<file path="src/rtl/bit_ser_operand_tx_if.sv">
// Handshake/bus bundle for bit_ser_operand_tx: operand load, serial stream
// to the external adder, returned sum bit and assembled parallel result.
interface bit_ser_operand_tx_if #(
  parameter int WIDTH = 8
);
  logic             start;
  logic [WIDTH-1:0] op_a;
  logic [WIDTH-1:0] op_b;
  logic             ready;
  logic             busy;
  logic             ser_a;
  logic             ser_b;
  logic             ser_valid;
  logic             ser_first;
  logic             sum_in;
  logic [WIDTH-1:0] result;
  logic             done;

  modport master (
    output start, op_a, op_b, sum_in,
    input  ready, busy, ser_a, ser_b,
    input  ser_valid, ser_first, result, done
  );

  modport slave (
    input  start, op_a, op_b, sum_in,
    output ready, busy, ser_a, ser_b,
    output ser_valid, ser_first, result, done
  );
endinterface

</file>
<file path="src/rtl/bit_ser_operand_tx.sv">
// Serialises two WIDTH-bit operands LSB first to a bit-serial adder and
// reassembles the one-cycle-latent returned sum into a parallel result.
// Ports: clk, clr (sync active-high), bus (slave side of the _if bundle).
module bit_ser_operand_tx #(
  parameter int WIDTH = 8
) (
  input logic                 clk,
  input logic                 clr,
  bit_ser_operand_tx_if.slave bus
);
  localparam int CW = (WIDTH > 2) ? $clog2(WIDTH) : 1;
  localparam logic [CW-1:0] LAST = CW'(WIDTH - 1);

  typedef enum logic [1:0] {
    IDLE  = 2'd0,
    SHIFT = 2'd1,
    DRAIN = 2'd2
  } state_t;

  state_t           r_state;
  logic [WIDTH-1:0] r_sa;
  logic [WIDTH-1:0] r_sb;
  logic [CW-1:0]    r_cnt;
  logic [WIDTH-1:0] r_res;
  logic             r_ready;
  logic             r_busy;
  logic             r_valid;
  logic             r_first;
  logic             r_done;

  // Operand registers shift in zeros, so after WIDTH shifts the
  // serial bits read 0 in DRAIN without extra gating.
  assign bus.ser_a     = r_sa[0];
  assign bus.ser_b     = r_sb[0];
  assign bus.ser_valid = r_valid;
  assign bus.ser_first = r_first;
  assign bus.ready     = r_ready;
  assign bus.busy      = r_busy;
  assign bus.done      = r_done;
  assign bus.result    = r_res;

  always_ff @(posedge clk) begin
    if (clr) begin
      r_state <= IDLE;
      r_sa    <= '0;
      r_sb    <= '0;
      r_cnt   <= '0;
      r_res   <= '0;
      r_ready <= 1'b1;
      r_busy  <= 1'b0;
      r_valid <= 1'b0;
      r_first <= 1'b0;
      r_done  <= 1'b0;
    end else begin
      r_done <= 1'b0;
      unique case (r_state)
        IDLE: begin
          if (bus.start) begin
            r_sa    <= bus.op_a;
            r_sb    <= bus.op_b;
            r_cnt   <= '0;
            r_res   <= '0;
            r_state <= SHIFT;
            r_ready <= 1'b0;
            r_busy  <= 1'b1;
            r_valid <= 1'b1;
            r_first <= 1'b1;
          end
        end
        SHIFT: begin
          r_sa    <= r_sa >> 1;
          r_sb    <= r_sb >> 1;
          r_first <= 1'b0;
          // Sum bit k arrives one edge after bit k+1 is presented.
          if (r_cnt != '0) begin
            r_res <= {bus.sum_in, r_res[WIDTH-1:1]};
          end
          if (r_cnt == LAST) begin
            r_state <= DRAIN;
            r_valid <= 1'b0;
          end else begin
            r_cnt <= r_cnt + 1'b1;
          end
        end
        DRAIN: begin
          r_res   <= {bus.sum_in, r_res[WIDTH-1:1]};
          r_cnt   <= '0;
          r_state <= IDLE;
          r_busy  <= 1'b0;
          r_ready <= 1'b1;
          r_done  <= 1'b1;
        end
        default: begin
          r_state <= IDLE;
          r_ready <= 1'b1;
          r_busy  <= 1'b0;
          r_valid <= 1'b0;
          r_first <= 1'b0;
        end
      endcase
    end
  end
endmodule

</file>
<file path="src/flat_wrapper.sv">
// flat-port wrapper written by rule: the top's interface ports become plain ports
module bit_ser_operand_tx_flat 
#(
  parameter int WIDTH = 8
)
  (clk, clr, bus_start, bus_op_a, bus_op_b, bus_sum_in, bus_ready, bus_busy, bus_ser_a, bus_ser_b, bus_ser_valid, bus_ser_first, bus_result, bus_done);
  bit_ser_operand_tx_if #(.WIDTH(WIDTH)) bus_i ();
  input logic clk;
  input logic clr;
  input wire logic [$bits(bus_i.start)-1:0] bus_start;
  input wire logic [$bits(bus_i.op_a)-1:0] bus_op_a;
  input wire logic [$bits(bus_i.op_b)-1:0] bus_op_b;
  input wire logic [$bits(bus_i.sum_in)-1:0] bus_sum_in;
  output wire logic [$bits(bus_i.ready)-1:0] bus_ready;
  output wire logic [$bits(bus_i.busy)-1:0] bus_busy;
  output wire logic [$bits(bus_i.ser_a)-1:0] bus_ser_a;
  output wire logic [$bits(bus_i.ser_b)-1:0] bus_ser_b;
  output wire logic [$bits(bus_i.ser_valid)-1:0] bus_ser_valid;
  output wire logic [$bits(bus_i.ser_first)-1:0] bus_ser_first;
  output wire logic [$bits(bus_i.result)-1:0] bus_result;
  output wire logic [$bits(bus_i.done)-1:0] bus_done;
  assign bus_i.start = bus_start;
  assign bus_i.op_a = bus_op_a;
  assign bus_i.op_b = bus_op_b;
  assign bus_i.sum_in = bus_sum_in;
  assign bus_ready = bus_i.ready;
  assign bus_busy = bus_i.busy;
  assign bus_ser_a = bus_i.ser_a;
  assign bus_ser_b = bus_i.ser_b;
  assign bus_ser_valid = bus_i.ser_valid;
  assign bus_ser_first = bus_i.ser_first;
  assign bus_result = bus_i.result;
  assign bus_done = bus_i.done;
  bit_ser_operand_tx #(.WIDTH(WIDTH)) u_core (.clk(clk), .clr(clr), .bus(bus_i));
endmodule
</file>
<file path="config.mk">
export PLATFORM = ihp-sg13g2
export DESIGN_NAME = bit_ser_operand_tx_flat
export DESIGN_NICKNAME = d
export VERILOG_FILES = /design/src/rtl/bit_ser_operand_tx_if.sv /design/src/rtl/bit_ser_operand_tx.sv /design/src/flat_wrapper.sv
export SDC_FILE = /design/constraint.sdc
export NUM_CORES = 1
export LEC_CHECK = 0
export BUFFER_PORTS_ARGS = -buffer_cell sg13g2_buf_2
export CORE_MARGIN = 17
export CORE_UTILIZATION = 45
export DETAILED_ROUTE_END_ITERATION = 12
export PLACE_DENSITY = 0.7
export SYNTH_ARGS = -nofsm -noshare
export SYNTH_HDL_FRONTEND = slang
export SYNTH_SLANG_ARGS = --single-unit
</file>
<file path="constraint.sdc">
create_clock -name clk -period 2.8 [get_ports clk]
set_input_delay 0 -clock clk [delete_from_list [all_inputs] [get_ports clk]]
set_output_delay 0 -clock clk [all_outputs]
set_load 0.005 [all_outputs]
</file>
<file path="ihp-sg13g2_excerpts/config.mk">
# From ihp-sg13g2/config.mk (excerpt)
# A value set with ?= is a default, which the design's own settings replace.
export DONT_USE_CELLS += \
sg13g2_lgcp_1 \
sg13g2_sighold \
sg13g2_slgcp_1 \
sg13g2_dfrbp_2
export IO_PLACER_V ?= Metal2
export IO_PLACER_H ?= Metal3
export CORE_MARGIN ?= 17.5
export PLACE_DENSITY ?= 0.65
export MIN_ROUTING_LAYER    ?= Metal2
export MAX_ROUTING_LAYER    ?= Metal5
</file>
<file path="ihp-sg13g2_excerpts/tech.lef">
# From ihp-sg13g2/lef/sg13g2_tech.lef (excerpt)
LAYER Metal1
  TYPE ROUTING ;
  DIRECTION HORIZONTAL ;
  PITCH 0.42 ;
  WIDTH 0.16 ;
END Metal1
LAYER Metal2
  TYPE ROUTING ;
  DIRECTION VERTICAL ;
  PITCH 0.48 ;
  WIDTH 0.20 ;
END Metal2
LAYER Metal3
  TYPE ROUTING ;
  DIRECTION HORIZONTAL ;
  PITCH 0.42 ;
  WIDTH 0.20 ;
END Metal3
LAYER Metal4
  TYPE ROUTING ;
  DIRECTION VERTICAL ;
  PITCH 0.48 ;
  WIDTH 0.20 ;
END Metal4
LAYER Metal5
  TYPE ROUTING ;
  DIRECTION HORIZONTAL ;
  PITCH 0.42 ;
  WIDTH 0.20 ;
END Metal5
# From ihp-sg13g2/lef/sg13g2_stdcell.lef (excerpt)
SITE CoreSite
  CLASS CORE ;
  SIZE 0.48 BY 3.78 ;
END CoreSite
</file>
<file path="ihp-sg13g2_excerpts/setRC.tcl">
# From ihp-sg13g2/setRC.tcl (excerpt)
# kohm/um and pF/um, for estimates until the routed wires are extracted.
set_layer_rc -layer Metal2 -resistance 2.53519E-03 -capacitance 1.69121E-04
set_layer_rc -layer Metal3 -resistance 1.54329E-03 -capacitance 1.82832E-04
set_layer_rc -layer Metal4 -resistance 6.31424E-04 -capacitance 1.66454E-04
set_layer_rc -layer Metal5 -resistance 6.84051E-04 -capacitance 8.57431E-05
set_wire_rc -signal -resistance 2.07259E-03 -capacitance 1.73072E-04
set_wire_rc -clock -resistance 2.48603E-03 -capacitance 1.44812E-04
</file>
<file path="ihp-sg13g2_excerpts/cells.lib">
/* Parts of the Liberty data used for synthesis and timing (excerpt, values as in the source).
   Cells: for some kinds of gate, the type with the most instances after synthesis of the first run.
   Some cells of the worst setup path after synthesis of the first run are included. Delay tables
   are given for some arcs of that path, cut to the rows and columns near its slews and loads. Where
   several tables fit an arc's edges, the slowest sets its delay; tables that set no delay on this
   path are left out. Other cells, attributes and tables are omitted. */
/* ihp-sg13g2/lib/sg13g2_stdcell_typ_1p20V_25C.lib */
library (sg13g2_stdcell_typ_1p20V_25C) {
  delay_model : table_lookup;
  capacitive_load_unit (1,pf);
  leakage_power_unit : "1pW";
  time_unit : "1ns";
  voltage_unit : "1V";
  nom_temperature : 25;
  nom_voltage : 1.2;
  operating_conditions (sg13g2_stdcell_typ_1p20V_25C) {
    process : 1;
    temperature : 25;
    voltage : 1.2;
  }
  lu_table_template (TIMING_DELAY_7x7ds1) {
    variable_1 : input_net_transition;
    variable_2 : total_output_net_capacitance;
  }
  cell (sg13g2_a21oi_2) {
    area : 14.5152;
    pin (Y) {
      direction : "output";
      function : "!((A1*A2)+B1)";
      timing () {
        related_pin : "A2";
        timing_sense : negative_unate;
        timing_type : combinational;
        cell_fall (TIMING_DELAY_7x7ds1) {
          index_1 ("0.0186, 0.0966");
          index_2 ("0.001, 0.0468");
          values ( \
            "0.0407251, 0.137925", \
            "0.0687005, 0.175312" \
          );
        }
      }
    }
    pin (A1) {
      direction : "input";
      capacitance : 0.00581304;
      rise_capacitance : 0.00575811;
      fall_capacitance : 0.00586796;
    }
    pin (A2) {
      direction : "input";
      capacitance : 0.00608028;
      rise_capacitance : 0.00617136;
      fall_capacitance : 0.0059892;
    }
    pin (B1) {
      direction : "input";
      capacitance : 0.00564011;
      rise_capacitance : 0.00578165;
      fall_capacitance : 0.00549856;
    }
  }
  cell (sg13g2_a22oi_1) {
    area : 10.8486;
    pin (Y) {
      direction : "output";
      function : "!((A1*A2)+(B1*B2))";
      timing () {
        related_pin : "B1";
        timing_sense : negative_unate;
        timing_type : combinational;
        when : "(A1 * !A2)";
        cell_rise (TIMING_DELAY_7x7ds1) {
          index_1 ("0.0186, 0.0966");
          index_2 ("0.001, 0.0234, 0.039");
          values ( \
            "0.0570122, 0.189285, 0.279486", \
            "0.0875936, 0.225227, 0.315707" \
          );
        }
      }
    }
    pin (A1) {
      direction : "input";
      capacitance : 0.00310361;
      rise_capacitance : 0.00308057;
      fall_capacitance : 0.00312665;
    }
    pin (A2) {
      direction : "input";
      capacitance : 0.00309569;
      rise_capacitance : 0.00314706;
      fall_capacitance : 0.00304433;
    }
    pin (B1) {
      direction : "input";
      capacitance : 0.00303787;
      rise_capacitance : 0.00317505;
      fall_capacitance : 0.0029007;
    }
    pin (B2) {
      direction : "input";
      capacitance : 0.00301539;
      rise_capacitance : 0.00307879;
      fall_capacitance : 0.002952;
    }
  }
  cell (sg13g2_buf_16) {
    area : 45.36;
    pin (X) {
      direction : "output";
      function : "A";
      timing () {
        related_pin : "A";
        timing_sense : positive_unate;
        timing_type : combinational;
        cell_rise (TIMING_DELAY_7x7ds1) {
          index_1 ("0.0186, 0.0966, 0.174");
          index_2 ("0.001, 0.3744, 0.624");
          values ( \
            "0.0559696, 0.129942, 0.174003", \
            "0.09361, 0.168776, 0.212744", \
            "0.118026, 0.195208, 0.238981" \
          );
        }
      }
    }
    pin (A) {
      direction : "input";
      capacitance : 0.0170499;
      rise_capacitance : 0.0173358;
      fall_capacitance : 0.016764;
    }
  }
  cell (sg13g2_buf_8) {
    area : 23.5872;
    pin (X) {
      direction : "output";
      function : "A";
      timing () {
        related_pin : "A";
        timing_sense : positive_unate;
        timing_type : combinational;
        cell_fall (TIMING_DELAY_7x7ds1) {
          index_1 ("0.0186, 0.0966");
          index_2 ("0.001, 0.1872, 0.312");
          values ( \
            "0.0630408, 0.128584, 0.164302", \
            "0.100198, 0.166951, 0.202729" \
          );
        }
      }
    }
    pin (A) {
      direction : "input";
      capacitance : 0.00856578;
      rise_capacitance : 0.00870885;
      fall_capacitance : 0.00842272;
    }
  }
  cell (sg13g2_dfrbpq_1) {
    area : 48.9888;
    cell_leakage_power : 510.516;
    pin (Q) {
      direction : "output";
      function : "IQ";
      timing () {
        related_pin : "CLK";
        timing_sense : non_unate;
        timing_type : rising_edge;
        cell_fall (TIMING_DELAY_7x7ds1) {
          index_1 ("0.0186, 0.0966");
          index_2 ("0.001, 0.0234, 0.039");
          values ( \
            "0.154285, 0.209118, 0.243731", \
            "0.191894, 0.246853, 0.281603" \
          );
        }
      }
    }
    pin (CLK) {
      direction : "input";
      capacitance : 0.00276968;
      rise_capacitance : 0.00296935;
      fall_capacitance : 0.00253673;
    }
    pin (D) {
      direction : "input";
      capacitance : 0.00141962;
      rise_capacitance : 0.00140953;
      fall_capacitance : 0.00142972;
    }
    pin (RESET_B) {
      direction : "input";
      capacitance : 0.00508666;
      rise_capacitance : 0.00509659;
      fall_capacitance : 0.00507838;
    }
    ff (IQ,IQN) {
      clear : "RESET_B'";
      clocked_on : "CLK";
      next_state : "D";
    }
  }
  cell (sg13g2_mux2_1) {
    area : 18.144;
    cell_leakage_power : 246.339;
    pin (X) {
      direction : "output";
      function : "(!S*A0)+(S*A1)";
    }
    pin (A0) {
      direction : "input";
      capacitance : 0.00278055;
      rise_capacitance : 0.00282301;
      fall_capacitance : 0.00273808;
    }
    pin (A1) {
      direction : "input";
      capacitance : 0.00288461;
      rise_capacitance : 0.0029269;
      fall_capacitance : 0.00284232;
    }
    pin (S) {
      direction : "input";
      capacitance : 0.00505031;
      rise_capacitance : 0.00509659;
      fall_capacitance : 0.00500403;
    }
  }
  cell (sg13g2_nand2b_1) {
    area : 9.072;
    pin (Y) {
      direction : "output";
      function : "!(!A_N*B)";
      timing () {
        related_pin : "A_N";
        timing_sense : positive_unate;
        timing_type : combinational;
        cell_rise (TIMING_DELAY_7x7ds1) {
          index_1 ("0.0186, 0.0966");
          index_2 ("0.001, 0.0234");
          values ( \
            "0.0520899, 0.117563", \
            "0.0854411, 0.151485" \
          );
        }
      }
    }
    pin (A_N) {
      direction : "input";
      capacitance : 0.00224218;
      rise_capacitance : 0.0022721;
      fall_capacitance : 0.00221226;
    }
    pin (B) {
      direction : "input";
      capacitance : 0.00302537;
      rise_capacitance : 0.00314371;
      fall_capacitance : 0.00290704;
    }
  }
  cell (sg13g2_nor2_1) {
    area : 7.2576;
    cell_leakage_power : 82.9235;
    pin (Y) {
      direction : "output";
      function : "!(A+B)";
    }
    pin (A) {
      direction : "input";
      capacitance : 0.00304068;
      rise_capacitance : 0.00301218;
      fall_capacitance : 0.00306918;
    }
    pin (B) {
      direction : "input";
      capacitance : 0.00291906;
      rise_capacitance : 0.00299277;
      fall_capacitance : 0.00284534;
    }
  }
  cell (sg13g2_or2_1) {
    area : 9.072;
    pin (X) {
      direction : "output";
      function : "(A+B)";
      timing () {
        related_pin : "A";
        timing_sense : positive_unate;
        timing_type : combinational;
        cell_fall (TIMING_DELAY_7x7ds1) {
          index_1 ("0.0186, 0.0966");
          index_2 ("0.001, 0.0234, 0.039");
          values ( \
            "0.0927283, 0.157376, 0.193404", \
            "0.122088, 0.187558, 0.223618" \
          );
        }
      }
    }
    pin (A) {
      direction : "input";
      capacitance : 0.00246875;
      rise_capacitance : 0.0024593;
      fall_capacitance : 0.00247819;
    }
    pin (B) {
      direction : "input";
      capacitance : 0.00229712;
      rise_capacitance : 0.00234896;
      fall_capacitance : 0.00224527;
    }
  }
}
</file>
==> After elaboration in Yosys (flattened, before gate mapping) <==
Cells that the tools add are included.
{ "totals": {"ff_bits": 34, "input_bits": 20, "output_inout_bits": 15, "word_cells": 52} }
{ "op_classes": {"n_addsub": 1, "n_eq_ne": 7, "n_mux": 21, "bitwise": 2, "reduce_logical": 11} }
{ "ops": {"columns": ["op", "n"], "rows": [
  ["$mux W8", 4],
  ["$pmux W8 S2", 2],
  ["$pmux W8 S3", 1],
  ["$pmux W3 S3", 1],
  ["$reduce_and A3 Y1", 3],
  ["$reduce_and A2 Y1", 4],
  ["$mux W3", 2],
  ["$pmux W1 S2", 3],
  ["$reduce_bool A3 Y1", 2],
  ["$mux W1", 4],
  ["$mux W2", 2],
  ["$ne A2 B1 Y1 const B", 2],
  ["$ne A2 B2 Y1 const B", 2],
  ["$pmux W2 S2", 1],
  ["$add A3 B1 Y3 const B", 1],
  ["$eq A3 B3 Y1 const B", 1],
  ["$pmux W1 S3", 1],
  ["$eq A2 B1 Y1 const B", 1],
  ["$eq A2 B2 Y1 const B", 1],
  ["$logic_not A2 Y1", 1],
  ["$not A1 Y1", 2],
  ["$reduce_bool A2 Y1", 1]
]} }

==> Longest topological paths before layout <==
Gate-level depths: netlist of the first run.
{ "logic_depth": {"depth_word": 3, "depth_mapped": 7} }

==> Least setup slack after synthesis of the first run <==
OpenSTA, ideal clock, no wires.
{ "synth_path": {"path_type": "reg-to-reg", "startpoint": "register u_core.r_state[1]", "endpoint": "register u_core.r_res[4] (netlist: u_core.bus.result[4])", "arrival_ns": 0.759, "path_slack_ns": 1.914, "path_stages_with_launch": 8, "n_path_buf": 3, "period_less_slack_ns": 0.886, "path_cell_list": "dfrbpq_1 > buf_8 > or2_1 > a22oi_1 > buf_4 > buf_16 > nand2b_1 > a21oi_2"} }
{ "synth_between": {"elab_chain_cells": 3, "elab_cells_between_ends": 8} }
{ "synth_rtl": {"columns": ["item", "line", "source"], "rows": [
  ["from (decl)", "bit_ser_operand_tx.sv:20", "state_t r_state;"],
  ["from (signal assigned)", "bit_ser_operand_tx.sv:44", "r_state <= IDLE;"],
  ["from (signal assigned)", "bit_ser_operand_tx.sv:63", "r_state <= SHIFT;"],
  ["from (signal assigned)", "bit_ser_operand_tx.sv:79", "r_state <= DRAIN;"],
  ["$eq A2 B1 Y1 (tied with other cells)", "bit_ser_operand_tx.sv:56", "unique case (r_state)"],
  ["$ne A2 B1 Y1 (no source line) (tied with other cells)", null, null],
  ["$reduce_and A3 Y1 (no source line)", null, null],
  ["to (signal assigned)", "bit_ser_operand_tx.sv:76", "r_res <= {bus.sum_in, r_res[WIDTH-1:1]};"],
  ["to (signal assigned)", "bit_ser_operand_tx.sv:86", "r_res <= {bus.sum_in, r_res[WIDTH-1:1]};"],
  ["to (decl)", "bit_ser_operand_tx.sv:24", "logic [WIDTH-1:0] r_res;"]
]} }
Several ways; a longest one is shown, not always the timed one.
A chain may end at the register's enable or synchronous reset.

==> Worst setup path in the final report of the first run <==
{ "layout_path": {"startpoint": "register u_core.r_state[1]", "endpoint": "register u_core.r_res[2] (netlist: u_core.bus.result[2])"} }
Same word-level chain as after synthesis.

==> Cells and area after synthesis of the first run, for the excerpt's cell types <==
{ "synth_cell_usage": {"columns": ["cell", "n", "area_um2"], "rows": [
  ["nor2_1", 38, 275.8],
  ["dfrbpq_1", 34, 1665.6],
  ["mux2_1", 15, 272.2],
  ["nand2b_1", 9, 81.6],
  ["a22oi_1", 4, 43.4],
  ["buf_8", 2, 47.2],
  ["a21oi_2", 2, 29.0],
  ["buf_16", 1, 45.4],
  ["or2_1", 1, 9.1],
  ["other types (16)", 83, 749.3],
  ["total", 189, 3218.6]
]} }

==> Worst setup path after synthesis of the first run, arc by arc <==
OpenSTA, ideal clock, no wires.
{ "synth_path_start": {"path_type": "reg-to-reg", "launch_clk_at_ns": 0.0000} }
{ "synth_path_arcs": {"columns": ["cell", "arc", "edge_in_out", "input_transition_ns", "output_load_pF", "arc_delay_ns", "t_out_ns"], "rows": [
  ["dfrbpq_1", "CLK->Q", "rise->fall", 0.0000, 0.0106, 0.1689, 0.1689],
  ["buf_8", "A->X", "fall->fall", 0.0421, 0.0313, 0.0850, 0.2539],
  ["or2_1", "A->X", "fall->fall", 0.0280, 0.0029, 0.1018, 0.3556],
  ["a22oi_1", "B1->Y", "fall->rise", 0.0277, 0.0039, 0.0776, 0.4332],
  ["buf_4", "A->X", "rise->rise", 0.0737, 0.0310, 0.1251, 0.5582],
  ["buf_16", "A->X", "rise->rise", 0.0494, 0.0436, 0.0793, 0.6376],
  ["nand2b_1", "A_N->Y", "rise->rise", 0.0262, 0.0062, 0.0704, 0.7080],
  ["a21oi_2", "A2->Y", "rise->fall", 0.0454, 0.0014, 0.0513, 0.7593]
]} }
{ "synth_path_end": {"arrival_ns": 0.7593, "required_ns": 2.6730, "path_slack_ns": 1.9138} }

==> results of run 1 <==
## synthesized netlist by cell type (2+ instances only)
cell type  number  area, um2
a21oi_1        10      90.72
nor2b_1        15      136.1
nor2_1         38      275.8
a21oi_2         2      29.03
nand3_1         4      36.29
nand2_2         5      54.43
nand2b_1        9      81.65
a22oi_1         4      43.39
nand2_1         6      43.55
buf_8           2      47.17
dfrbpq_1       34       1666
inv_1           5      27.22
o21ai_1         5      45.36
mux2_1         15      272.2
buf_1           5      36.29
buf_4           3      43.55
buf_2           2      18.14
nor3_1         18      163.3
## area by class of cell
cell class | instances | share of cell area [%]
clock buffers | 9 | 3.399
clock inverters | 6 | 0.8499
inverters | 5 | 0.7082
multi-input cells | 136 | 34.56
flip-flops and latches | 34 | 43.34
tie cells | 34 | 6.421
repair buffers | 47 | 10.72
## state kept, by name, indices dropped and copies added, names as in the netlist
signal                cells
u_core.bus.busy           1
u_core.bus.done           1
u_core.bus.ready          1
u_core.bus.result         8
u_core.bus.ser_first      1
u_core.bus.ser_valid      1
u_core.r_cnt              3
u_core.r_sa               8
u_core.r_sb               8
u_core.r_state            2
## layer usage
layer   up-vias  track usage [%]  routed length (um)
Metal5        -                0                   0
Metal3       15            9.031                2311
Metal4        0           0.1350                 116
Metal1      777                -                   -
Metal2      592            13.33                2755
## where the power goes
part	internal [mW]	switching (mW)	total (mW)
combinational	0.0462	0.0460	0.0922
clock	0.124	0.118	0.243
sequential	0.684	0.00952	0.694
## metrics by stage
step	setup WS (ns)	cell area, um2	utilization, %
2_1_floorplan	1.914	3458	-
3_3_place_gp	1.544	3663	54.94
3_5_place_dp	1.494	3663	54.94
4_1_cts	1.464	3843	57.63
5_1_grt	1.335	3843	57.63
6_report	1.457	3843	57.63
## worst paths after layout
| check | from | endpoint | slack (ns) | cells past startpoint |
|---|---|---|---|---|
| setup / recovery | u_core.r_state[1]$_SDFFE_PP0P_ | u_core.bus.result[2]$_SDFFE_PP0P_ | 1.46 | 7 |
| hold / removal | bus_sum_in | u_core.bus.result[7]$_SDFFE_PP0P_ | 0.04 | 4 |
| setup reg to reg | u_core.r_state[1]$_SDFFE_PP0P_ | u_core.bus.result[2]$_SDFFE_PP0P_ | 1.46 | 7 |
| hold reg to reg | u_core.bus.result[0]$_SDFFE_PP0P_ | u_core.bus.result[0]$_SDFFE_PP0P_ | 0.30 | 2 |
## worst register-to-register path: cells and delay by family, from the launching register on
family          cells  stage delay, ns
compound gates      2            0.26
buf+inv             3            0.52
flops               1            0.20
simple gates        2            0.24
## kinds of logic (layout without fill, tap and decap cells)
logic type	after synthesis	after routing	share of synthesized area, %
AO/OA/AOI/OAI	21	21	6.478
XOR/XNOR	1	1	0.4510
flip-flops	34	34	51.75
AND/OR/NAND/NOR	99	99	25.87
multiplexers	15	15	8.456
other	1	34	0.2255
buffers and inverters	18	67	6.765
==> flow_summary.json, run 1 <==
{
  "status": "finished clean",
  "slew_headroom_pct": 87.41,
  "cp_slowest_cell": "dfrbpq_1",
  "diodes": 0,
  "crit_buf_inv": 3,
  "final_cell_mix": "nor2_1 (38), buf_2 (34), dfrbpq_1 (34), tiehi (34), nor3_1 (18)",
  "holdCritPathClass": "in2reg",
  "setup_violations": 0,
  "wl_per_cell_um": 19.13,
  "cts_setup_buffers": 0,
  "ys_seq_area_share_pct": 51.75,
  "die_y_um": 118.6,
  "p_leak_nw": 189.7,
  "drv_fanout": 0,
  "dpl.hpwl_um": 4050,
  "viasPerCell": 5.107,
  "crit_top_cell": "buf_1",
  "clock.fmax_ghz": 0.7445,
  "dr.pass1.iters": 4,
  "initial_core_util_pct": 48.27,
  "fp.coreArea_um2": 6668,
  "finalClockSkew_ns": 0.008499,
  "crit_required_ns": 2.90,
  "syn_area_per_cell_um2": 17.03,
  "cts_buffers": 9,
  "grt_max_degree": 9,
  "maxCapViolations": 0,
  "tightest_slew_ns": 0.3157,
  "grt_pass1_wl_um": 8467,
  "worstSetupPathType": "reg2reg",
  "fin_tns_setup_ns": 0,
  "grt_pass1_vias": 1446,
  "startpoint_type": "flip-flop",
  "fin_crit_sh_pct": 47.97,
  "clk_latency_ns": 0.23,
  "cts_tree": "built",
  "rows": 21,
  "synth_ff_type": "dfrbpq_1",
  "cts-htree-levels": 3,
  "path_delay_family": "buffers and inverters",
  "drv_slew": 0,
  "routed_wl_um": 5183,
  "netlist_area_um2": 3219,
  "taps": 0,
  "grt_usage_pct": 5.493,
  "cts_buffer_depth": 2,
  "synth_cell_type_count": 25,
  "holdWs_ns": 0.03650,
  "fillers": 385,
  "cp_max_fo": 8,
  "clkTransAtPathRegs_ns": 0.05,
  "ir_worst_vdd_mv": 1.869,
  "area_growth_pct": 19.39,
  "multiInputGateArea_um2": 1328,
  "report.final.hold_viol_count": 0,
  "overflow": 0,
  "route.vias.total": 1384,
  "worstPathArrival_ns": 1.44,
  "slowest_delay_ns": 0.20,
  "drive_above_1_share_pct": 18.82,
  "yosys_warnings": 1,
  "dieArea_um2": 14060,
  "gp_congestion": 0.4876,
  "ios": 35,
  "ys_seq_elements": 34,
  "antenna_found_initial": 0,
  "rsz0062_at_grt": "false",
  "ant_nets": 0,
  "fin_nets": 287,
  "crit_chain": "buf_1 > or2_1 > a22oi_1 > buf_1 > buf_1 > nand2b_1 > a21oi_1",
  "register_area_um2": 1666,
  "dpl.cell_count": 255,
  "mostFrequentLayoutCell": "nor2_1",
  "clock-sinks": 34,
  "io_buffer_count": 34,
  "worstSetupEndpointType": "flip-flop",
  "finalPower_mw": 1.029,
  "die_w_um": 118.6,
  "cts-resized-gates": 0,
  "drc_errors": 0,
  "p_per_area_nw_per_um2": 267.7,
  "cts_root_buf": "buf_4",
  "finalCriticalPeriod_ns": 1.343,
  "drt_iter0_markers": 38,
  "fin_cells": 271,
  "cts_hold_buf": 1,
  "synth_cells": 189
}
Note: power is estimated with default switching activity, not from simulation.
==> run 2, diff against run 1 <==
--- a/config.mk
+++ b/config.mk
@@ -5,6 +5,7 @@
 export SDC_FILE = /design/constraint.sdc
 export NUM_CORES = 1
 export LEC_CHECK = 0
+export ABC_AREA = 1
 export BUFFER_PORTS_ARGS = -buffer_cell sg13g2_buf_2
 export CORE_MARGIN = 17
 export CORE_UTILIZATION = 45
==> constraint.sdc (replaced) <==
create_clock -name clk -period 1.4 [get_ports clk]
set_input_delay 0 -clock clk [delete_from_list [all_inputs] [get_ports clk]]
set_output_delay 0 -clock clk [all_outputs]
set_load 0.005 [all_outputs]
==> run 2 against run 1 <==
Effect of this change:
- utilization grew 4.4 points
- clock power grew 100%
- combinational power grew to 3.1 times the previous value
- critical path type unchanged
- first-iteration DRC count grew 71%
- non-clock buffer count grew 19
- clock skew shrank 0.0046 ns
- synthesized area shrank 0.79%
- highest routed layer unchanged
- largest power group unchanged
==> flow_summary.json, run 2 <==
{
  "fp.coreArea_um2": 6630,
  "dpl.hpwl_um": 4060,
  "drc_errors": 0,
  "cts-htree-levels": 3,
  "die_y_um": 118.2,
  "finalInstanceArea_um2": 4111,
  "startpoint_type": "flip-flop",
  "syn_area_per_cell_um2": 15.97,
  "clock-sinks": 34,
  "setup_violations": 0,
  "drv_fanout": 0,
  "rows": 21,
  "mostFrequentLayoutCell": "a21oi_1",
  "postPlaceCellArea_um2": 3671,
  "cp_max_fo": 8,
  "synth_cells": 200,
  "synth_top_area_share_pct": 52.16,
  "routed_wl_um": 5326,
  "ios": 35,
  "clkTransAtPathRegs_ns": 0.04,
  "netlist_area_um2": 3193,
  "metal2Wirelength_um": 2900,
  "crit_required_ns": 1.50,
  "cts_root_buf": "buf_4",
  "drt_iter0_markers": 65,
  "rsz0062_at_grt": "false",
  "finalCriticalPeriod_ns": 1.038,
  "dp_slack_ns": 0.3757,
  "route.vias.total": 1492,
  "gp_congestion": 0.4832,
  "fin_nets": 319,
  "maxCapViolations": 0,
  "clock.fmax_ghz": 0.9634,
  "finalPower_mw": 2.208,
  "worstPathArrival_ns": 1.13,
  "cp_slowest_cell": "dfrbpq_1",
  "clk_latency_ns": 0.22,
  "taps": 0,
  "area_growth_pct": 28.75,
  "fin_tns_setup_ns": 0,
  "ys_seq_elements": 34,
  "fin_ws_ns": 0.3620,
  "slew_headroom_pct": 93.02,
  "slowest_delay_ns": 0.26,
  "grt_usage_pct": 5.778,
  "cts_buffer_depth": 2,
  "yosysMostFrequentCell": "a21oi_1",
  "finalClockSkew_ns": 0.003880,
  "synth_ff_type": "dfrbpq_1",
  "dieArea_um2": 13980,
  "synth_top_cells_by_area": "dfrbpq_1 (52%), a21oi_1 (9.9%), nand2_1 (7.0%)",
  "final_cell_mix": "a21oi_1 (35), buf_2 (34), dfrbpq_1 (34), tiehi (34), nand2_1 (31)",
  "dr.pass1.iters": 4,
  "wl_metal3_um": 2386,
  "cts_buffers": 9,
  "viasPerCell": 4.924,
  "grt_max_degree": 9,
  "grt_pass1_wl_um": 8913,
  "yosys_warnings": 1,
  "wl_metal4_um": 39,
  "drive_above_1_share_pct": 20.13,
  "wl_per_cell_um": 17.58,
  "status": "finished clean",
  "holdCritPathClass": "in2reg",
  "worstSetupEndpointType": "flip-flop",
  "overflow": 0,
  "synth_cell_type_count": 23,
  "antenna_found_initial": 0,
  "diodes": 0,
  "grt_pass1_vias": 1583,
  "p_per_area_nw_per_um2": 537.1,
  "yosys-top-cells-count": "a21oi_1 (35), dfrbpq_1 (34), nand2_1 (31), nor2b_1 (16), o21ai_1 (15)",
  "drv_slew": 0,
  "crit_chain": "inv_2 > nand2_2 > buf_1 > buf_1 > nor2b_1 > a21oi_1 > a21oi_1",
  "ys_seq_area_share_pct": 52.16,
  "initial_core_util_pct": 48.17,
  "yosys.area.top_type": "dfrbpq_1",
  "report.final.hold_viol_count": 0,
  "cts_tree": "built",
  "fin_crit_sh_pct": 74.14,
  "tightest_slew_ns": 0.1749,
  "worstSetupPathType": "reg2reg",
  "ant_nets": 0,
  "io_buffer_count": 34,
  "die_w_um": 118.2,
  "p_leak_nw": 179.2,
  "ir_worst_vdd_mv": 3.816
}
==> run 2: changes by cell type in the layout (fill, tap and decap cells not counted), sizes merged, moves of 10 or more <==
cell | before | now
nor3 | 18 | 2
dlygate4sd3 | 1 | 17
o21ai | 5 | 15
a21oi | 12 | 35
mux2 | 15 | 0
nand2 | 11 | 37
nor2 | 38 | 11
==> run 2: power by group <==
| part | switching (mW) | total, mW | internal, mW |
|---|---|---|---|
| Sequential | 0.0296 | 1.43 | 1.40 |
| Clock | 0.237 | 0.485 | 0.248 |
| Combinational | 0.137 | 0.289 | 0.152 |
==> run 2: routing by layer <==
metal   global-route usage (%)  vias up  share of wire (%)
Metal3                   9.091        7                 45
Metal4                       0        0               0.73
Metal2                   14.70      632                 54
Metal1                       -      853                  -
Metal5                       0        -                  0
==> run 2: metrics by stage <==
step,utilization (%),instances,hold slack (ns)
3_3_place_gp,55.36,271,0.1382
2_1_floorplan,-,233,0.1079
6_report,62.01,303,0.01996
4_1_cts,62.01,303,0.002141
3_5_place_dp,55.36,271,0.1416
5_1_grt,62.01,303,0.01252
==> run 2: critical path: cells and delay by family (launching register included) <==
kind	cells	cell delay, ns
compound gates	2	0.17
simple gates	2	0.12
flops	1	0.26
buf+inv	3	0.38
==> run 2: layout make-up <==
cell class | instances | area (um2)
multi-input combinational | 141 | 1261
clock buffer | 9 | 130.6
inverter | 13 | 79.83
sequential | 34 | 1666
clock inverter | 6 | 32.66
timing repair buffer | 66 | 694.9
tie | 34 | 246.8
fill | 359 | 2518
==> run 2: final timing paths <==
kind | start | end | slack [ns] | cells after the start
max | u_core.r_state[1]$_SDFFE_PP0P_ | u_core.r_sb[0]$_SDFFE_PP0P_ | 0.36 | 7
min | bus_op_b[0] | u_core.r_sb[0]$_SDFFE_PP0P_ | 0.02 | 3
max reg2reg | u_core.r_state[1]$_SDFFE_PP0P_ | u_core.r_sb[0]$_SDFFE_PP0P_ | 0.36 | 7
min reg2reg | u_core.bus.busy$_SDFFE_PP0P_ | u_core.bus.busy$_SDFFE_PP0P_ | 0.31 | 2
==> run 2: what timing repair did <==
action                                  4_1_cts  5_1_grt
resized for setup                             0        0
endpoints found under the setup margin        0        0
endpoints found under the hold margin        17        0
setup buffers                                 0        0
hold buffers                                 17        0
==> run 2: cells by family after synthesis <==
logic type	Yosys count	synth area share, %
AO/OA/AOI/OAI	51	14.60
XOR/XNOR	1	0.4545
buffers and inverters	24	8.125
flip-flops	34	52.16
other	1	0.2273
AND/OR/NAND/NOR	89	24.43
==> run 3, diff against run 2 <==
--- a/config.mk
+++ b/config.mk
@@ -10,7 +10,7 @@
 export CORE_MARGIN = 17
 export CORE_UTILIZATION = 45
 export DETAILED_ROUTE_END_ITERATION = 12
-export PLACE_DENSITY = 0.7
+export PLACE_DENSITY = 0.72
 export SYNTH_ARGS = -nofsm -noshare
 export SYNTH_HDL_FRONTEND = slang
 export SYNTH_SLANG_ARGS = --single-unit
==> constraint.sdc (replaced) <==
create_clock -name clk -period 0.9 [get_ports clk]
set_input_delay 0 -clock clk [delete_from_list [all_inputs] [get_ports clk]]
set_output_delay 0 -clock clk [all_outputs]
set_load 0.005 [all_outputs]
==> run 3 against run 2 <==
Effect of this change:
- the run now ends with setup timing unresolved
- first-iteration DRC count rose by 14%
- sequential cell count unchanged
- sequential power is 56% higher
- final area rose by 7.3%
- highest routed layer is now Metal5
- non-clock buffer count up 19
- via count up 6.7%
- combinational power up 88%
- global-route usage up 0.36 points
- critical path depth fell by 2
- worst setup slack worse by 0.36 ns
==> flow_summary.json, run 3 (synthesis results as in run 2) <==
{
  "dpl.hpwl_um": 4159,
  "clock.fmax_ghz": 1.109,
  "mostFrequentLayoutCell": "buf_2",
  "finalInstanceArea_um2": 4413,
  "fin_cells": 322,
  "grt_max_degree": 9,
  "finalCriticalPeriod_ns": 0.9020,
  "fillers": 340,
  "initial_core_util_pct": 48.17,
  "dpl.cell_count": 281,
  "violations": "setup timing",
  "routed_wl_um": 5857,
  "holdCritPathClass": "in2reg",
  "drt_iter0_markers": 74,
  "cts_root_buf": "buf_4",
  "drv_fanout": 0,
  "cts_buffer_depth": 2,
  "rsz0062_at_grt": "true",
  "maxCapViolations": 0,
  "grt_use_metal3_pct": 9.373,
  "area_growth_pct": 38.18,
  "crit_path_end": "u_core.r_sb[7]$_SDFFE_PP0P_",
  "die_w_um": 118.2,
  "io_buffer_count": 34,
  "ant_nets": 0,
  "cts_buffers": 9,
  "drc_errors": 0,
  "finalClockSkew_ns": 0.004172,
  "final_util_pct": 66.56,
  "r2r_slack_ns": -0.002,
  "ir_worst_vdd_mv": 18.92,
  "drive_above_1_share_pct": 26.40,
  "r2r_start": "u_core.r_state[0]$_SDFFE_PP0P_",
  "clkTransAtPathRegs_ns": 0.04,
  "overflow": 0,
  "worstPathArrival_ns": 1.00,
  "busiest_layer": "Metal2",
  "startpoint_type": "flip-flop",
  "rows": 21,
  "grt_usage_pct": 6.136,
  "gp_congestion": 0.4952,
  "clk_latency_ns": 0.22,
  "worstSetupPathType": "reg2reg",
  "r2r-end": "u_core.r_sb[7]$_SDFFE_PP0P_",
  "diodes": 0,
  "slew_headroom_pct": 92.58,
  "antenna_found_initial": 0,
  "fp.coreArea_um2": 6630,
  "ios": 35,
  "dieArea_um2": 13980,
  "taps": 0,
  "grt_pass1_vias": 1660,
  "p_leak_nw": 167.5,
  "viasPerCell": 4.944,
  "report.final.hold_viol_count": 0,
  "drv_slew": 0,
  "dp_slack_ns": -0.02607,
  "status": "finished with violations",
  "die_y_um": 118.2,
  "grt_pass1_wl_um": 9460,
  "final_cell_mix": "buf_2 (40), a21oi_1 (35), tiehi (34), dfrbpq_1 (32), nand2_1 (25)",
  "setup_violations": 2,
  "use_metal4_pct": 0,
  "metal2_usage_pct": 15.99,
  "tightest_slew_ns": 0.1861,
  "fin_crit_sh_pct": 100.2,
  "cts-htree-levels": 3,
  "postPlaceCellArea_um2": 3779,
  "worstSetupEndpointType": "flip-flop",
  "reg2reg_depth": 5,
  "cp_max_fo": 7,
  "route.vias.total": 1592,
  "dr.pass1.iters": 4,
  "fin_nets": 338,
  "fin_ws_ns": -0.001985,
  "clock-sinks": 34,
  "cts_tree": "built",
  "p_per_area_nw_per_um2": 799.6,
  "crit_required_ns": 0.99,
  "wl_per_cell_um": 18.19,
  "crit_start": "u_core.r_state[0]$_SDFFE_PP0P_"
}
## run 3: changes by cell type in the layout (fill, tap and decap cells not counted), moves of 2 or more
cell	previous run	this run
buf_1	15	19
buf_2	34	40
buf_4	9	12
buf_8	0	5
dfrbpq_1	34	32
dfrbpq_2	0	2
nand2_1	31	25
nand2_2	6	12
## run 3: per-layer routing
| layer | up-vias | routed length, um |
|---|---|---|
| Metal3 | 25 | 2451 |
| Metal4 | 2 | 102 |
| Metal2 | 677 | 3282 |
| Metal5 | - | 20 |
| Metal1 | 888 | - |
## run 3: final cells by class
cell class | instances | area (um2) | area share [%]
clock buffer | 9 | 130.6 | 2.961
inverter | 13 | 83.46 | 1.891
clock inverter | 6 | 32.66 | 0.7401
tie | 34 | 246.8 | 5.592
sequential | 34 | 1669 | 37.83
timing repair buffer | 85 | 956.2 | 21.67
multi-input combinational | 141 | 1294 | 29.32
## run 3: worst min-delay path by stage
stage / slack (ns) / end / cells past startpoint / startpoint
final: 0.05 / u_core.bus.result[7]$_SDFFE_PP0P_ / 4 / bus_sum_in
after CTS: 0.04 / u_core.bus.result[7]$_SDFFE_PP0P_ / 4 / bus_sum_in
after detailed placement: 0.19 / u_core.r_sa[7]$_SDFFE_PP0P_ / 3 / bus_op_a[7]
after floorplan: 0.11 / u_core.r_sa[7]$_SDFFE_PP0P_ / 2 / bus_op_a[7]
after global routing: 0.06 / u_core.bus.result[7]$_SDFFE_PP0P_ / 4 / bus_sum_in
after global placement: 0.18 / u_core.r_sa[7]$_SDFFE_PP0P_ / 3 / bus_op_a[7]
## run 3: critical path, cell delays in order (launching register included)
cell and delay (ns):
dfrbpq_2 0.22, nand2_2 0.14, nand2_2 0.12, buf_2 0.11, nand3_1 0.09, a21oi_1 0.09
## run 3: timing repair
action	CTS	global route
setup buffers	1	7
endpoints found under the hold margin	19	0
setup endpoints to repair	10	26
hold buffers	18	0
cloned	0	0
pin swaps	1	9
gates resized for setup	3	19
## run 3: power breakdown
| group | internal [mW] | switching, mW |
|---|---|---|
| sequential | 2.19 | 0.0477 |
| clock | 0.386 | 0.366 |
| combinational | 0.302 | 0.239 |
## run 3: stage by stage
| step | total power [mW] | setup TNS (ns) | hold slack, ns |
|---|---|---|---|
| 6_report | 3.528 | -0.003466 | 0.05443 |
| 4_1_cts | 3.504 | 0 | 0.04150 |
| 3_3_place_gp | 2.677 | 0 | 0.1846 |
| 2_1_floorplan | 2.557 | 0 | 0.1079 |
| 3_5_place_dp | 2.687 | -0.05999 | 0.1873 |
| 5_1_grt | 3.695 | -1.251 | 0.05985 |
